**config.mk**
```make
export PLATFORM = asap7
export DESIGN_NAME = frame_timing_gen
export DESIGN_NICKNAME = d
export VERILOG_FILES = /design/src/rtl/frame_gen_pkg.sv /design/src/rtl/frame_timing_gen.sv
export SDC_FILE = /design/constraint.sdc
export NUM_CORES = 1
export LEC_CHECK = 0
export BUFFER_PORTS_ARGS = -buffer_cell BUFx3_ASAP7_75t_R
export CELL_PAD_IN_SITES_DETAIL_PLACEMENT = 1
export CELL_PAD_IN_SITES_GLOBAL_PLACEMENT = 1
export CORE_MARGIN = 2
export CORE_UTILIZATION = 40
export CORNER = TC
export DETAILED_ROUTE_END_ITERATION = 8
export GPL_TIMING_DRIVEN = 1
export PLACE_DENSITY = 0.82
export SYNTH_ARGS = -nofsm -noshare
export SYNTH_HDL_FRONTEND = slang
export SYNTH_SLANG_ARGS = --single-unit
```
**constraint.sdc**
```tcl
# times in ps, capacitances in fF
create_clock -name clk -period 320 [get_ports clk]
set_clock_uncertainty 20 [all_clocks]
set_input_delay 16 -clock clk [delete_from_list [all_inputs] [get_ports clk]]
set_output_delay 16 -clock clk [all_outputs]
set_load 3 [all_outputs]
```
**src/rtl/frame_gen_pkg.sv**
```systemverilog
// Shared definitions for the frame timing source and the pattern generator:
// FSM state encoding and the default timing constants both instances use.
package frame_gen_pkg;

  typedef enum logic [2:0] {
    IDLE,
    FGAP,
    VPRE,
    HPRE,
    ACT,
    HPOST,
    LGAP,
    VPOST
  } state_t;

  localparam int DEF_DVAL_HIGH = 640;
  localparam int DEF_ROW_COUNT = 480;
  localparam int DEF_H_PRE     = 4;
  localparam int DEF_H_POST    = 4;
  localparam int DEF_LINE_GAP  = 16;
  localparam int DEF_V_PRE     = 8;
  localparam int DEF_V_POST    = 8;
  localparam int DEF_FRAME_GAP = 32;

  function automatic int max_of(input int a, input int b);
    return (a > b) ? a : b;
  endfunction

endpackage

```
**src/rtl/frame_timing_gen.sv**
```systemverilog
// Camera-link style frame timing source: fval/lval/dval levels plus the
// fval_posedge and lval_negedge strobes, pixel and line indices.
// Optional feature macro: FRAME_TIMING_STATS_EN (live completed-frame counter
// on frame_cnt; when undefined frame_cnt is tied to 0).
module frame_timing_gen
  import frame_gen_pkg::*;
#(
  parameter int DVAL_HIGH = DEF_DVAL_HIGH,
  parameter int ROW_COUNT = DEF_ROW_COUNT,
  parameter int H_PRE     = DEF_H_PRE,
  parameter int H_POST    = DEF_H_POST,
  parameter int LINE_GAP  = DEF_LINE_GAP,
  parameter int V_PRE     = DEF_V_PRE,
  parameter int V_POST    = DEF_V_POST,
  parameter int FRAME_GAP = DEF_FRAME_GAP
) (
  input  logic                               clk,
  input  logic                               rst_n,
  input  logic                               en,
  output logic                               fval,
  output logic                               lval,
  output logic                               dval,
  output logic                               fval_posedge,
  output logic                               lval_negedge,
  output logic [$clog2(DVAL_HIGH+1)-1:0]     pix_x,
  output logic [$clog2(ROW_COUNT+1)-1:0]     line_idx,
  output logic [15:0]                        frame_cnt
);

  localparam int PX_W    = $clog2(DVAL_HIGH + 1);
  localparam int LI_W    = $clog2(ROW_COUNT + 1);
  localparam int MAX_LEN = max_of(max_of(max_of(DVAL_HIGH, H_PRE), max_of(H_POST, LINE_GAP)),
                                  max_of(max_of(V_PRE, V_POST), FRAME_GAP));
  localparam int CNT_W   = $clog2(MAX_LEN + 1);

  localparam logic [LI_W-1:0] LAST_LINE = LI_W'(ROW_COUNT - 1);

  state_t           state;
  state_t           state_nxt;
  logic [CNT_W-1:0] cnt;
  logic [CNT_W-1:0] cnt_nxt;
  logic             last;

  // Next-state decode: cnt holds the cycles remaining in the current state,
  // and each state hands the next one its full duration on exit.
  always_comb begin
    state_nxt = state;
    cnt_nxt   = cnt - CNT_W'(1);
    last      = (cnt == CNT_W'(1));
    case (state)
      IDLE: begin
        cnt_nxt = cnt;
        if (en) begin
          state_nxt = FGAP;
          cnt_nxt   = CNT_W'(FRAME_GAP);
        end
      end
      FGAP: begin
        if (last) begin
          if (en) begin
            state_nxt = VPRE;
            cnt_nxt   = CNT_W'(V_PRE);
          end else begin
            state_nxt = IDLE;
            cnt_nxt   = '0;
          end
        end
      end
      VPRE: begin
        if (last) begin
          state_nxt = HPRE;
          cnt_nxt   = CNT_W'(H_PRE);
        end
      end
      HPRE: begin
        if (last) begin
          state_nxt = ACT;
          cnt_nxt   = CNT_W'(DVAL_HIGH);
        end
      end
      ACT: begin
        if (last) begin
          state_nxt = HPOST;
          cnt_nxt   = CNT_W'(H_POST);
        end
      end
      HPOST: begin
        if (last) begin
          if (line_idx < LAST_LINE) begin
            state_nxt = LGAP;
            cnt_nxt   = CNT_W'(LINE_GAP);
          end else begin
            state_nxt = VPOST;
            cnt_nxt   = CNT_W'(V_POST);
          end
        end
      end
      LGAP: begin
        if (last) begin
          state_nxt = HPRE;
          cnt_nxt   = CNT_W'(H_PRE);
        end
      end
      VPOST: begin
        if (last) begin
          state_nxt = FGAP;
          cnt_nxt   = CNT_W'(FRAME_GAP);
        end
      end
      default: begin
        state_nxt = IDLE;
        cnt_nxt   = '0;
      end
    endcase
  end

  // State and remaining-cycle counter.
  always_ff @(posedge clk or negedge rst_n) begin
    if (!rst_n) begin
      state <= IDLE;
      cnt   <= '0;
    end else begin
      state <= state_nxt;
      cnt   <= cnt_nxt;
    end
  end

  // Levels and strobes registered from the next state so they line up with the state they describe.
  always_ff @(posedge clk or negedge rst_n) begin
    if (!rst_n) begin
      fval         <= 1'b0;
      lval         <= 1'b0;
      dval         <= 1'b0;
      fval_posedge <= 1'b0;
      lval_negedge <= 1'b0;
    end else begin
      fval         <= (state_nxt inside {VPRE, HPRE, ACT, HPOST, LGAP, VPOST});
      lval         <= (state_nxt inside {HPRE, ACT, HPOST});
      dval         <= (state_nxt == ACT);
      fval_posedge <= (state_nxt == VPRE) && (state != VPRE);
      lval_negedge <= (state == HPOST) && (state_nxt != HPOST);
    end
  end

  // Pixel index counts through ACT; line index clears at frame start and steps when a new line begins.
  always_ff @(posedge clk or negedge rst_n) begin
    if (!rst_n) begin
      pix_x    <= '0;
      line_idx <= '0;
    end else begin
      pix_x <= ((state_nxt == ACT) && (state == ACT)) ? pix_x + 1'b1 : '0;
      if (state_nxt == VPRE) begin
        line_idx <= '0;
      end else if ((state == LGAP) && (state_nxt == HPRE)) begin
        line_idx <= line_idx + 1'b1;
      end
    end
  end

`ifdef FRAME_TIMING_STATS_EN
  logic [15:0] frame_cnt_q;

  // Completed-frame counter, bumped as VPOST hands over to the frame gap; wraps at 16 bits.
  always_ff @(posedge clk or negedge rst_n) begin
    if (!rst_n) begin
      frame_cnt_q <= '0;
    end else if ((state == VPOST) && (state_nxt == FGAP)) begin
      frame_cnt_q <= frame_cnt_q + 16'd1;
    end
  end

  assign frame_cnt = frame_cnt_q;
`else
  assign frame_cnt = 16'd0;
`endif

endmodule
```
---- Word level (Yosys, flattened, before mapping) ----
Index checks and enable logic that the tools add are counted.
storage, ports and cells
  bits in registers ....................... 37
  bits of input ports ..................... 3
  output and inout port bits .............. 40
  logic and storage cells ................. 62
operators by class
  $add $sub $neg .......................... 3
  $lt $le $gt $ge ......................... 1
  equality and inequality tests ........... 17
  mux-type cells .......................... 22
  reductions and logical operators ........ 10
operators with widths
  operator                                                number
  2-to-1 mux 10 bit                                       7
  one-hot mux 10 bit (6 select lines)                     1
  equality test 3 bit (second input constant)             8
  2-to-1 mux 3 bit                                        7
  one-hot mux 3 bit (7 select lines)                      1
  2-to-1 mux 9 bit                                        2
  equality test 3 x 2 -> 1 bit (second input constant)    4
  adder 10 x 1 -> 10 bit (second input constant)          1
  equality test 10 x 1 -> 1 bit (second input constant)   1
  subtractor 10 x 1 -> 10 bit (second input constant)     1
  adder 9 x 1 -> 9 bit (second input constant)            1
  less-than comparator 9 bit (second input constant)      1
  nonzero test 6 bit                                      1
  2-to-1 mux 5 bit                                        1
  logical AND 1 bit                                       4
  2-to-1 mux 4 bit                                        1
  equality test 3 x 1 -> 1 bit (second input constant)    1
  logical NOT 3 bit                                       1
  inequality test 3 x 2 -> 1 bit (second input constant)  1
  inequality test 3 bit (second input constant)           1
  nonzero test 3 bit                                      1
  OR reduction 3 bit                                      1
  2-to-1 mux 2 bit                                        1
  inequality test 2 bit (second input constant)           1
  other kinds (3)                                         3

---- Depth between registers and ports, before layout ----
Gate-level depths: netlist of the first run.
  depth after elaboration ................. 8
  gate-level depth with buffers ........... 7
  depth with buffers taken out ............ 6

---- Worst setup path after synthesis of the first run ----
No wires, ideal clock.
  path type ............................... register to register
  start point ............................. reg cnt[0]
  end point ............................... reg line_idx[0]
  library setup time ...................... 19.9 ps
  arrival ................................. 282.9 ps
  data required time ...................... 280.1 ps
  slack ................................... -2.8 ps
  stages on the path, launching flop included .. 8
  buffers on the path ..................... 1
  period minus slack after synthesis ...... 322.8 ps
  cells stage by stage .................... DFFASRHQNx1 > INVx1 > AND4x2 > AND3x1 > AO21x1 > BUFx6f > AO211x2 > AND3x2
on the way
  cells in the longest elaborated chain, start to end .. 6
  elaborated cells between the ends (all ways) .. 13
  those cells by class .................... 3 x eq/ne; 8 x mux; 2 x reduce/logical
RTL lines
  element                                         RTL line                 source
  start: declaration                              frame_timing_gen.sv:40   logic [CNT_W-1:0] cnt;
  start signal: assignment                        frame_timing_gen.sv:124  cnt <= cnt_nxt;
  equality test 10 x 1 -> 1 bit *                 frame_timing_gen.sv:49   last = (cnt == CNT_W'(1));
  2-to-1 mux 3 bit, or another cell as far along  frame_timing_gen.sv:59   if (last) begin
  one-hot mux 3 bit (7 select lines) *            frame_timing_gen.sv:50   case (state)
  named net state_nxt[2]                          frame_timing_gen.sv:39   state_t state_nxt;
  equality test 3 x 2 -> 1 bit                    frame_timing_gen.sv:154  end else if ((state == LGAP) && (state_nxt == HPRE)) begin
  logical AND 1 bit                               frame_timing_gen.sv:154
  nonzero test 2 bit (no source line)             -
  end signal: assignment                          frame_timing_gen.sv:155  line_idx <= line_idx + 1'b1;
  end: declaration                                frame_timing_gen.sv:26   output logic [$clog2(ROW_COUNT+1)-1:0] line_idx,
Mark *: on every way through the listed nets, which the timed path passes. The rest lies on a longest branch.
A chain may end at the register's enable or synchronous reset.

---- Worst setup path in the final report of the first run ----
  start point ............................. reg cnt[7]
  end point ............................... reg cnt[3]
on the way
  cells in the longest elaborated chain, start to end .. 3
  elaborated cells between the ends (all ways) .. 7
  those cells by class .................... 1 x eq/ne; 6 x mux
RTL lines
  element                                RTL line
  equality test 10 x 1 -> 1 bit *        frame_timing_gen.sv:49
  2-to-1 mux 10 bit (on tied branches)   -
  one-hot mux 10 bit (6 select lines) *  frame_timing_gen.sv:50
Every way passes the cells marked *; elsewhere a longest branch is shown, timed or not.

==> results of run 1 <==
==> repair_timing <==
action                                 4_1_cts  5_1_grt
endpoints found under the hold margin       44        0
setup endpoints to repair                    0        7
setup buffers                                0        3
hold buffers                                 7        0
==> per-layer routing <==
| layer | GRT usage [%] | up-vias | share of wire, % |
|---|---|---|---|
| M5 | 1.15 | 0 | 2.4 |
| M4 | 1.60 | 30 | 8.7 |
| M6 | 0 | 0 | 0 |
| M1 | - | 910 | - |
| M2 | 11.2 | 1314 | 37 |
| M7 | 0 | - | 0 |
| M3 | 10.8 | 125 | 52 |
==> through the flow <==
step           hold WS [ps]  std cells  total power, mW
3_3_place_gp           16.6        377           0.0930
4_1_cts                11.4        392            0.184
6_report               9.88        396            0.183
2_1_floorplan         -25.2        288           0.0933
5_1_grt                11.5        396            0.191
3_5_place_dp           15.6        377           0.0930
==> critical path: stages (launching register included) <==
cell and delay [ps]:
DFFASRHQNx1 75, AND4x1 37, AND5x2 51, BUFx3 28, NOR2x1 23, OA21x2 26, OA21x2 23, OR3x1 26
==> layout make-up <==
cell class | instances | area, um2 | share of cell area, %
inverters | 36 | 1.59 | 3.95
well taps | 64 | 1.87 | 4.64
tie cells | 53 | 2.32 | 5.76
clock buffers | 7 | 0.773 | 1.92
repair buffers | 57 | 4.94 | 12.3
clock inverters | 1 | 0.0875 | 0.217
multi-input cells | 141 | 14.6 | 36.4
flip-flops and latches | 37 | 14.0 | 34.9
==> layout by cell type (no fill, tap or decap), drive strengths merged <==
cell       synthesis  routed
XOR2               1       1
OR2                7       7
OAI21              4       4
AOI221             1       1
AOI21              1       1
OA21               7       7
AO32               4       4
AND2              17      17
DFFASRHQN         37      37
OR3               12      12
AND4               9       9
AO211              1       2
NOR2               7       7
AO21              14      14
AND5               1       1
OAI22              2       2
OR4                3       3
AND3              24      24
XNOR2              5       5
AO221              1       1
OR5                3       3
NAND2             14      14
BUF               22      64
TIELO              1      16
AO22               2       2
TIEHI              1      37
INV               36      37
==> sequential cells by signal (all words and copies together) (netlist names) <==
| name | count |
|---|---|
| cnt | 10 |
| dval | 1 |
| fval | 1 |
| fval_posedge | 1 |
| line_idx | 9 |
| lval | 1 |
| lval_negedge | 1 |
| pix_x | 10 |
| state | 3 |
==> cell families after synthesis <==
logic type      count (synthesis)  share of synthesized area, %
simple gates                   97                          29.1
buf+inv                        58                          10.3
compound gates                 37                          13.0
flops                          37                          44.1
xor+xnor                        6                          3.17
other cells                     2                         0.275
==> report_power, final <==
part           internal [mW]  total [mW]  switching (mW)
Sequential            0.0796      0.0796               0
Combinational        0.00142      0.0120          0.0106
Clock                 0.0435      0.0919          0.0483
==> worst paths after layout <==
check                            to  slack (ps)  cells past startpoint
hold reg to reg            pix_x[5]          52                      2
setup / recovery             cnt[3]           5                      7
min in group clk             cnt[4]          11                      5
max in group asynchronous    cnt[2]         232                      4
setup reg to reg             cnt[3]           5                      7
hold / removal             pix_x[1]          10                      4
==> flow_metrics.env, run 1 <==
export IMPL_antenna_diode_count=0
export IMPL_layout_drive_gt1_share_pct=34.6
export IMPL_ant_nets=0
export IMPL_power_leakage_nw=37.4
export IMPL_dpl_worst_slack_ps=8.37
export IMPL_final_util_pct=52.6
export IMPL_startpoint="cnt[7]"
export IMPL_hold_viol_final=0
export IMPL_ys_seq_area_share_pct=44.1
export IMPL_syn_area_um2=31.8
export IMPL_clk_latency_ps=55
export IMPL_max_cap_violations=0
export IMPL_syn_inst=237
export IMPL_grt_max_degree=38
export IMPL_r2r_start="cnt[7]"
export IMPL_fin_nets=334
export IMPL_max_freq_mhz=3180
export IMPL_routed_via_density=6.01
export IMPL_ys_types=36
export IMPL_final_setup_tns_ps=0
export IMPL_num_io_pins=43
export IMPL_grt_setup_unrepaired="yes"
export IMPL_io_buffer_count=26
export IMPL_finalCriticalPeriod_ps=315
export IMPL_finalCritPeriodShare_pct=98.3
export IMPL_ir_drop_mv=1.37
export IMPL_postPlaceCellArea_um2=38.4
export IMPL_arrival_ps=344
export IMPL_grt_pass1_wl_um=1120
export IMPL_htree_levels=2
export IMPL_slew_violations=0
export IMPL_routed_wirelength_um=711
export IMPL_wl_m3_um=370
export IMPL_final_area_um2=40.2
export IMPL_core_area_um2=76.5
export IMPL_crit_path_end_kind="flop"
export IMPL_ctsResizeCount=0
export IMPL_ys_async_sr_fraction_pct=100
export IMPL_hold_path_class="input pin to asynchronous set/reset pin"
export IMPL_vias=2379
export IMPL_wire_per_inst_um=1.80
export IMPL_yosysMostFrequentCell="DFFASRHQNx1"
export IMPL_n_fill_cell=573
export IMPL_synth_area_leader_cell="DFFASRHQNx1"
export IMPL_synth_area_top_cells="DFFASRHQNx1, AND3x1, INVx1"
export IMPL_crit_fanout=5
export IMPL_cts_tree="done"
export IMPL_area_growth_syn_to_layout_pct=26.6
export IMPL_synth_ff_latch_count=37
export IMPL_die_w_um=12.9
export IMPL_synth_main_ff_cell="DFFASRHQNx1"
export IMPL_start_kind="flop"
export IMPL_synthTopCellsByCount="DFFASRHQNx1, INVx1, BUFx2, AND3x1, AND2x2"
export IMPL_setup_ws_ps=5.48
export IMPL_start_util_pct=41.5
export IMPL_cp_data_required_time_ps=349
export IMPL_grt_pass1_vias=2263
export IMPL_drc=0
export IMPL_cts_sinks=37
export IMPL_track_usage_pct=5.11
export IMPL_dieHeight_um=12.9
export IMPL_rows=32
export IMPL_postSynthAreaPerCell_um2=0.134
export IMPL_setup_violations=0
export IMPL_dr_wl_m4_um=62
export IMPL_design_die_area_um2=167
export IMPL_relSlewSlack_pct=49.5
export IMPL_yosys_warnings=1
export IMPL_cts_max_path_buffers=2
export IMPL_grt_overflow=0
export IMPL_hpwl_um=546
export IMPL_clk_pin_slew_ps=37
export IMPL_m2_length_um=261
export IMPL_place_gp_congestion=0.538
export IMPL_drt_iter0_drc=59
export IMPL_cts_root_buf="BUFx2"
export IMPL_worst_pin_slew_ps=162
export IMPL_cts_buffers=5
export IMPL_status="completed"
export IMPL_critPathKind="flop to flop"
export IMPL_p_per_area_nw_per_um2=4560
export IMPL_dr_pass1_iters=3
export IMPL_netlist_area_leader_share_pct=44.1
No activity file was read; power rests on OpenSTA's default activity.
==> inputs of run 2 (changes only) <==
==> constraint.sdc (replaced) <==
# times in ps, capacitances in fF
create_clock -name clk -period 320 [get_ports clk]
set_clock_uncertainty 20 [all_clocks]
set_input_delay 32 -clock clk [delete_from_list [all_inputs] [get_ports clk]]
set_output_delay 32 -clock clk [all_outputs]
set_load 10 [all_outputs]
==> flow_metrics.env, run 2 (same netlist as run 1, synthesis figures left out) <==
export IMPL_max_cap_violations=0
export IMPL_finalCriticalPeriod_ps=314
export IMPL_cts_buffers=5
export IMPL_area_growth_syn_to_layout_pct=25.9
export IMPL_drc=0
export IMPL_grt_pass1_wl_um=1120
export IMPL_dr_wl_m4_um=59
export IMPL_crit_path_end_kind="flop"
export IMPL_power_leakage_nw=37.1
export IMPL_setup_ws_ps=5.75
export IMPL_ctsResizeCount=0
export IMPL_slew_violations=0
export IMPL_io_buffer_count=26
export IMPL_htree_levels=2
export IMPL_fin_nets=331
export IMPL_hold_viol_final=0
export IMPL_dpl_worst_slack_ps=8.37
export IMPL_place_gp_congestion=0.538
export IMPL_ir_drop_mv=1.37
export IMPL_cts_root_buf="BUFx2"
export IMPL_p_per_area_nw_per_um2=4790
export IMPL_dr_pass1_iters=2
export IMPL_relSlewSlack_pct=48.9
export IMPL_routed_wirelength_um=714
export IMPL_wl_m3_um=367
export IMPL_start_util_pct=41.5
export IMPL_core_area_um2=76.5
export IMPL_start_kind="flop"
export IMPL_setup_violations=0
export IMPL_rrSetupSlack_ps=6
export IMPL_critPathKind="flop to flop"
export IMPL_final_area_um2=40.0
export IMPL_postPlaceCellArea_um2=38.4
export IMPL_rows=32
export IMPL_hold_ws_ps=10.0
export IMPL_top_regs="cnt x10, pix_x x10, line_idx x9"
export IMPL_grt_max_degree=38
export IMPL_max_freq_mhz=3180
export IMPL_cts_sinks=37
export IMPL_hpwl_um=546
export IMPL_dieHeight_um=12.9
export IMPL_hold_path_class="input pin to asynchronous set/reset pin"
export IMPL_final_cell_mix="BUFx3, DFFASRHQNx1, TIEHIx1, INVx1, AND3x1"
export IMPL_grt_setup_unrepaired="yes"
export IMPL_clk_latency_ps=55
export IMPL_design_die_area_um2=167
export IMPL_worst_pin_slew_ps=164
export IMPL_track_usage_pct=5.11
export IMPL_grt_overflow=0
export IMPL_routed_via_density=6.00
export IMPL_drt_iter0_drc=49
export IMPL_status="completed"
export IMPL_layout_drive_gt1_share_pct=34.0
export IMPL_die_w_um=12.9
export IMPL_m2_length_um=269
export IMPL_num_io_pins=43
export IMPL_cts_max_path_buffers=2
export IMPL_ant_nets=0
export IMPL_antenna_diode_count=0
export IMPL_clk_pin_slew_ps=36
export IMPL_cts_tree="done"
export IMPL_vias=2359
export IMPL_arrival_ps=344
export IMPL_n_fill_cell=569
export IMPL_crit_fanout=5
export IMPL_wire_per_inst_um=1.82
export IMPL_mostFrequentLayoutCell="BUFx3"
export IMPL_cp_data_required_time_ps=349
export IMPL_finalCritPeriodShare_pct=98.2
export IMPL_total_power_mw=0.192
export IMPL_grt_pass1_vias=2263
-- run 2: per-layer routing --
metal | GRT usage [%] | share of wire, %
M3 | 10.8 | 51
M6 | 0 | 0
M7 | 0 | 0
M4 | 1.63 | 8.3
M5 | 1.15 | 2.5
M2 | 11.2 | 38
-- run 2: cell type report --
class                           instances  area, um2  area share, %
Clock buffer                            7      0.773           1.93
Clock inverter                          1     0.0875          0.219
Inverter                               36       1.59           3.97
Multi-Input combinational cell        141       14.6           36.6
Sequential cell                        37       14.0           35.1
Tap cell                               64       1.87           4.66
Tie cell                               53       2.32           5.79
Timing Repair Buffer                   54       4.72           11.8
-- run 2: metrics by stage --
stage	TNS, ps	util, %	std cells
2_1_floorplan	0	-	288
3_3_place_gp	0	50.1	377
3_5_place_dp	0	50.1	377
4_1_cts	0	51.6	389
5_1_grt	-5.52	52.3	393
6_report	0	52.3	393
-- run 2: power by group --
group | internal, mW | switching, mW
Sequential | 0.0796 | 0
Clock | 0.0435 | 0.0483
Combinational | 0.00111 | 0.0191
-- run 2: what timing repair did --
item | 4_1_cts | 5_1_grt
setup buffers | 0 | 3
setup endpoints to repair | 0 | 7
endpoints found under the hold margin | 39 | 0
hold buffers | 4 | 0
-- run 2: critical path, stage by stage (launching register included) --
cell         delay, ps
DFFASRHQNx1         75
AND4x1              37
AND5x2              51
BUFx3               28
NOR2x1              23
OA21x2              26
OA21x2              23
OR3x1               26
-- run 2: final timing paths --
| check | end | start | depth (start not counted) |
|---|---|---|---|
| max | cnt[3] | cnt[7] | 7 |
| min | pix_x[1] | rst_n | 3 |
| max reg2reg | cnt[3] | cnt[7] | 7 |
| min reg2reg | pix_x[5] | pix_x[5] | 2 |
| max in group asynchronous | cnt[7] | rst_n | 3 |
| min in group clk | cnt[4] | en | 4 |
==> inputs of run 3 (changes only) <==
ABC_AREA = 1   (was unset)
CORE_UTILIZATION = 41   (was 40)
PLACE_DENSITY = 0.83   (was 0.82)
==> flow_metrics.env, run 3 <==
export IMPL_num_io_pins=43
export IMPL_fin_nets=404
export IMPL_cts_sinks=37
export IMPL_grt_overflow=0
export IMPL_hold_ws_ps=7.42
export IMPL_worst_pin_slew_ps=169
export IMPL_htree_levels=2
export IMPL_crit_fanout=5
export IMPL_place_gp_congestion=0.556
export IMPL_final_cell_mix="BUFx3, INVx1, NOR2x1, DFFASRHQNx1, TIEHIx1"
export IMPL_finalCriticalPeriod_ps=313
export IMPL_power_leakage_nw=46.6
export IMPL_track_usage_pct=5.34
export IMPL_netlist_area_leader_share_pct=37.0
export IMPL_n_fill_cell=693
export IMPL_hold_path_class="input pin to flop"
export IMPL_holdPathStages=4
export IMPL_dr_pass1_iters=3
export IMPL_clk_pin_slew_ps=40
export IMPL_grt_pass1_wl_um=1290
export IMPL_core_area_um2=90.3
export IMPL_rows=35
export IMPL_relSlewSlack_pct=47.2
export IMPL_cp_data_required_time_ps=353
export IMPL_layout_drive_gt1_share_pct=34.1
export IMPL_regArea_um2=14.0
export IMPL_cts_max_path_buffers=2
export IMPL_arrival_ps=346
export IMPL_mostFrequentLayoutCell="BUFx3"
export IMPL_rrSetupSlack_ps=7
export IMPL_synthTopCellsByCount="NOR2x1, INVx1, DFFASRHQNx1, NAND2x1, AND2x2"
export IMPL_critPathKind="flop to flop"
export IMPL_drc=0
export IMPL_min_from="en"
export IMPL_ys_types=33
export IMPL_m2_length_um=315
export IMPL_cts_tree="done"
export IMPL_hold_viol_final=0
export IMPL_cts_root_buf="BUFx2"
export IMPL_max_freq_mhz=3190
export IMPL_start_util_pct=42.0
export IMPL_postSynthAreaPerCell_um2=0.128
export IMPL_grt_max_degree=38
export IMPL_status="completed"
export IMPL_wire_per_inst_um=1.73
export IMPL_finalCritPeriodShare_pct=97.9
export IMPL_antenna_diode_count=0
export IMPL_p_per_area_nw_per_um2=3750
export IMPL_synth_area_top_cells="DFFASRHQNx1, NOR2x1, NAND2x1"
export IMPL_cts_buffers=5
export IMPL_wl_m3_um=419
export IMPL_hpwl_um=616
export IMPL_synth_area_leader_cell="DFFASRHQNx1"
export IMPL_yosys_warnings=1
export IMPL_die_w_um=13.6
export IMPL_start_kind="flop"
export IMPL_crit_path_end_kind="flop"
export IMPL_vias=2679
export IMPL_area_growth_syn_to_layout_pct=26.9
export IMPL_syn_inst=297
export IMPL_design_die_area_um2=185
export IMPL_holdPathEnd="cnt[8]"
export IMPL_slew_violations=0
export IMPL_dieHeight_um=13.6
export IMPL_drt_iter0_drc=60
export IMPL_worstRegToRegCells=10
export IMPL_clk_latency_ps=56
export IMPL_synth_main_ff_cell="DFFASRHQNx1"
export IMPL_multi_input_area_um2=20.5
export IMPL_r2r_start="cnt[1]"
export IMPL_grt_pass1_vias=2593
export IMPL_top_regs="cnt x10, pix_x x10, line_idx x9"
export IMPL_dr_wl_m4_um=60
export IMPL_setup_violations=0
export IMPL_ys_async_sr_fraction_pct=100
export IMPL_syn_area_um2=37.9
export IMPL_routed_via_density=5.68
export IMPL_postPlaceCellArea_um2=44.7
export IMPL_io_buffer_count=26
export IMPL_max_cap_violations=0
export IMPL_final_area_um2=48.1
export IMPL_reg2reg_to="pix_x[7]"
export IMPL_ant_nets=0
export IMPL_synth_ff_latch_count=37
export IMPL_routed_wirelength_um=817
export IMPL_ir_drop_mv=1.69
export IMPL_yosysMostFrequentCell="NOR2x1"
export IMPL_ys_seq_area_share_pct=37.0
-- run 3: cell count changes in the layout (fill, tap and decap cells not counted), sizes merged, moves of 4 or more --
cell / before / now
AND3: 24 / 12
AND4: 9 / 2
AO21: 14 / 8
BUF: 61 / 75
INV: 37 / 51
NAND2: 14 / 38
NAND3: 0 / 10
NOR2: 7 / 50
OAI21: 4 / 15
OR2: 7 / 0
OR3: 12 / 0
XNOR2: 5 / 1
XOR2: 1 / 12
-- run 3: per-layer routing --
| layer | GRT usage (%) | vias up | part of all wire (%) |
|---|---|---|---|
| M7 | 0 | - | 0 |
| M6 | 0 | 0 | 0 |
| M5 | 1.31 | 0 | 2.7 |
| M4 | 1.75 | 22 | 7.3 |
| M3 | 11.2 | 113 | 51 |
| M2 | 11.6 | 1500 | 39 |
| M1 | - | 1044 | - |
-- run 3: worst max-delay path by stage --
stage	from	to	depth (start not counted)
final	cnt[1]	pix_x[7]	10
after detailed placement	cnt[6]	line_idx[7]	9
after global placement	cnt[6]	line_idx[7]	9
after floorplan	line_idx[3]	line_idx[7]	9
after global routing	cnt[1]	pix_x[4]	10
after CTS	cnt[5]	pix_x[1]	8
-- run 3: stage by stage --
step / std cells / utilization [%] / setup WS, ps / power, mW / TNS [ps]
2_1_floorplan: 348 / - / 0.280 / 0.109 / 0
3_3_place_gp: 444 / 49.5 / -4.95 / 0.109 / -20.7
3_5_place_dp: 444 / 49.5 / -6.46 / 0.109 / -57.7
4_1_cts: 465 / 51.5 / -1.46 / 0.182 / -2.71
5_1_grt: 472 / 53.3 / -4.82 / 0.187 / -18.6
6_report: 472 / 53.3 / 6.82 / 0.181 / 0
-- run 3: area by class of cell --
| type | instances | area share (%) |
|---|---|---|
| multi-input combinational | 186 | 42.6 |
| inverter | 48 | 4.58 |
| tie | 53 | 4.82 |
| timing repair buffer | 70 | 13.3 |
| sequential | 37 | 29.2 |
| tap | 70 | 4.24 |
| clock buffer | 5 | 0.758 |
| clock inverter | 3 | 0.545 |
-- run 3: timing repair --
action / CTS / global route
pin swaps: 0 / 12
gates cloned: 0 / 1
gates resized for setup: 1 / 10
setup buffers: 9 / 6
hold endpoints to repair: 41 / 0
setup endpoints to repair: 18 / 21
hold buffers: 4 / 0
-- run 3: worst max-delay path: stages, from the launching register on --
cell and delay [ps]:
DFFASRHQNx1 72, BUFx6f 26, AND2x2 22, NAND2x1 14, NOR2x1 21, AOI21x1 20, INVx1 14, OAI21x1 16
NOR2x2 29, NAND3x2 36, NOR2x1 17
-- run 3: logic make-up after synthesis --
kind of cell           count (synthesis)  synth area share, %
AO/OA/AOI/OAI                         38                 11.4
AND/OR/NAND/NOR                      134                 34.4
other                                  2                0.231
XOR/XNOR                              13                 5.50
flip-flops                            37                 37.0
buffers and inverters                 73                 11.4
-- run 3: where the power goes --
group	internal, mW	switching, mW	total [mW]	leakage (nW)
logic	0.00113	0.0190	0.0202	40.0
clock network	0.0209	0.0531	0.0740	0.648
registers	0.0865	0	0.0865	6.00
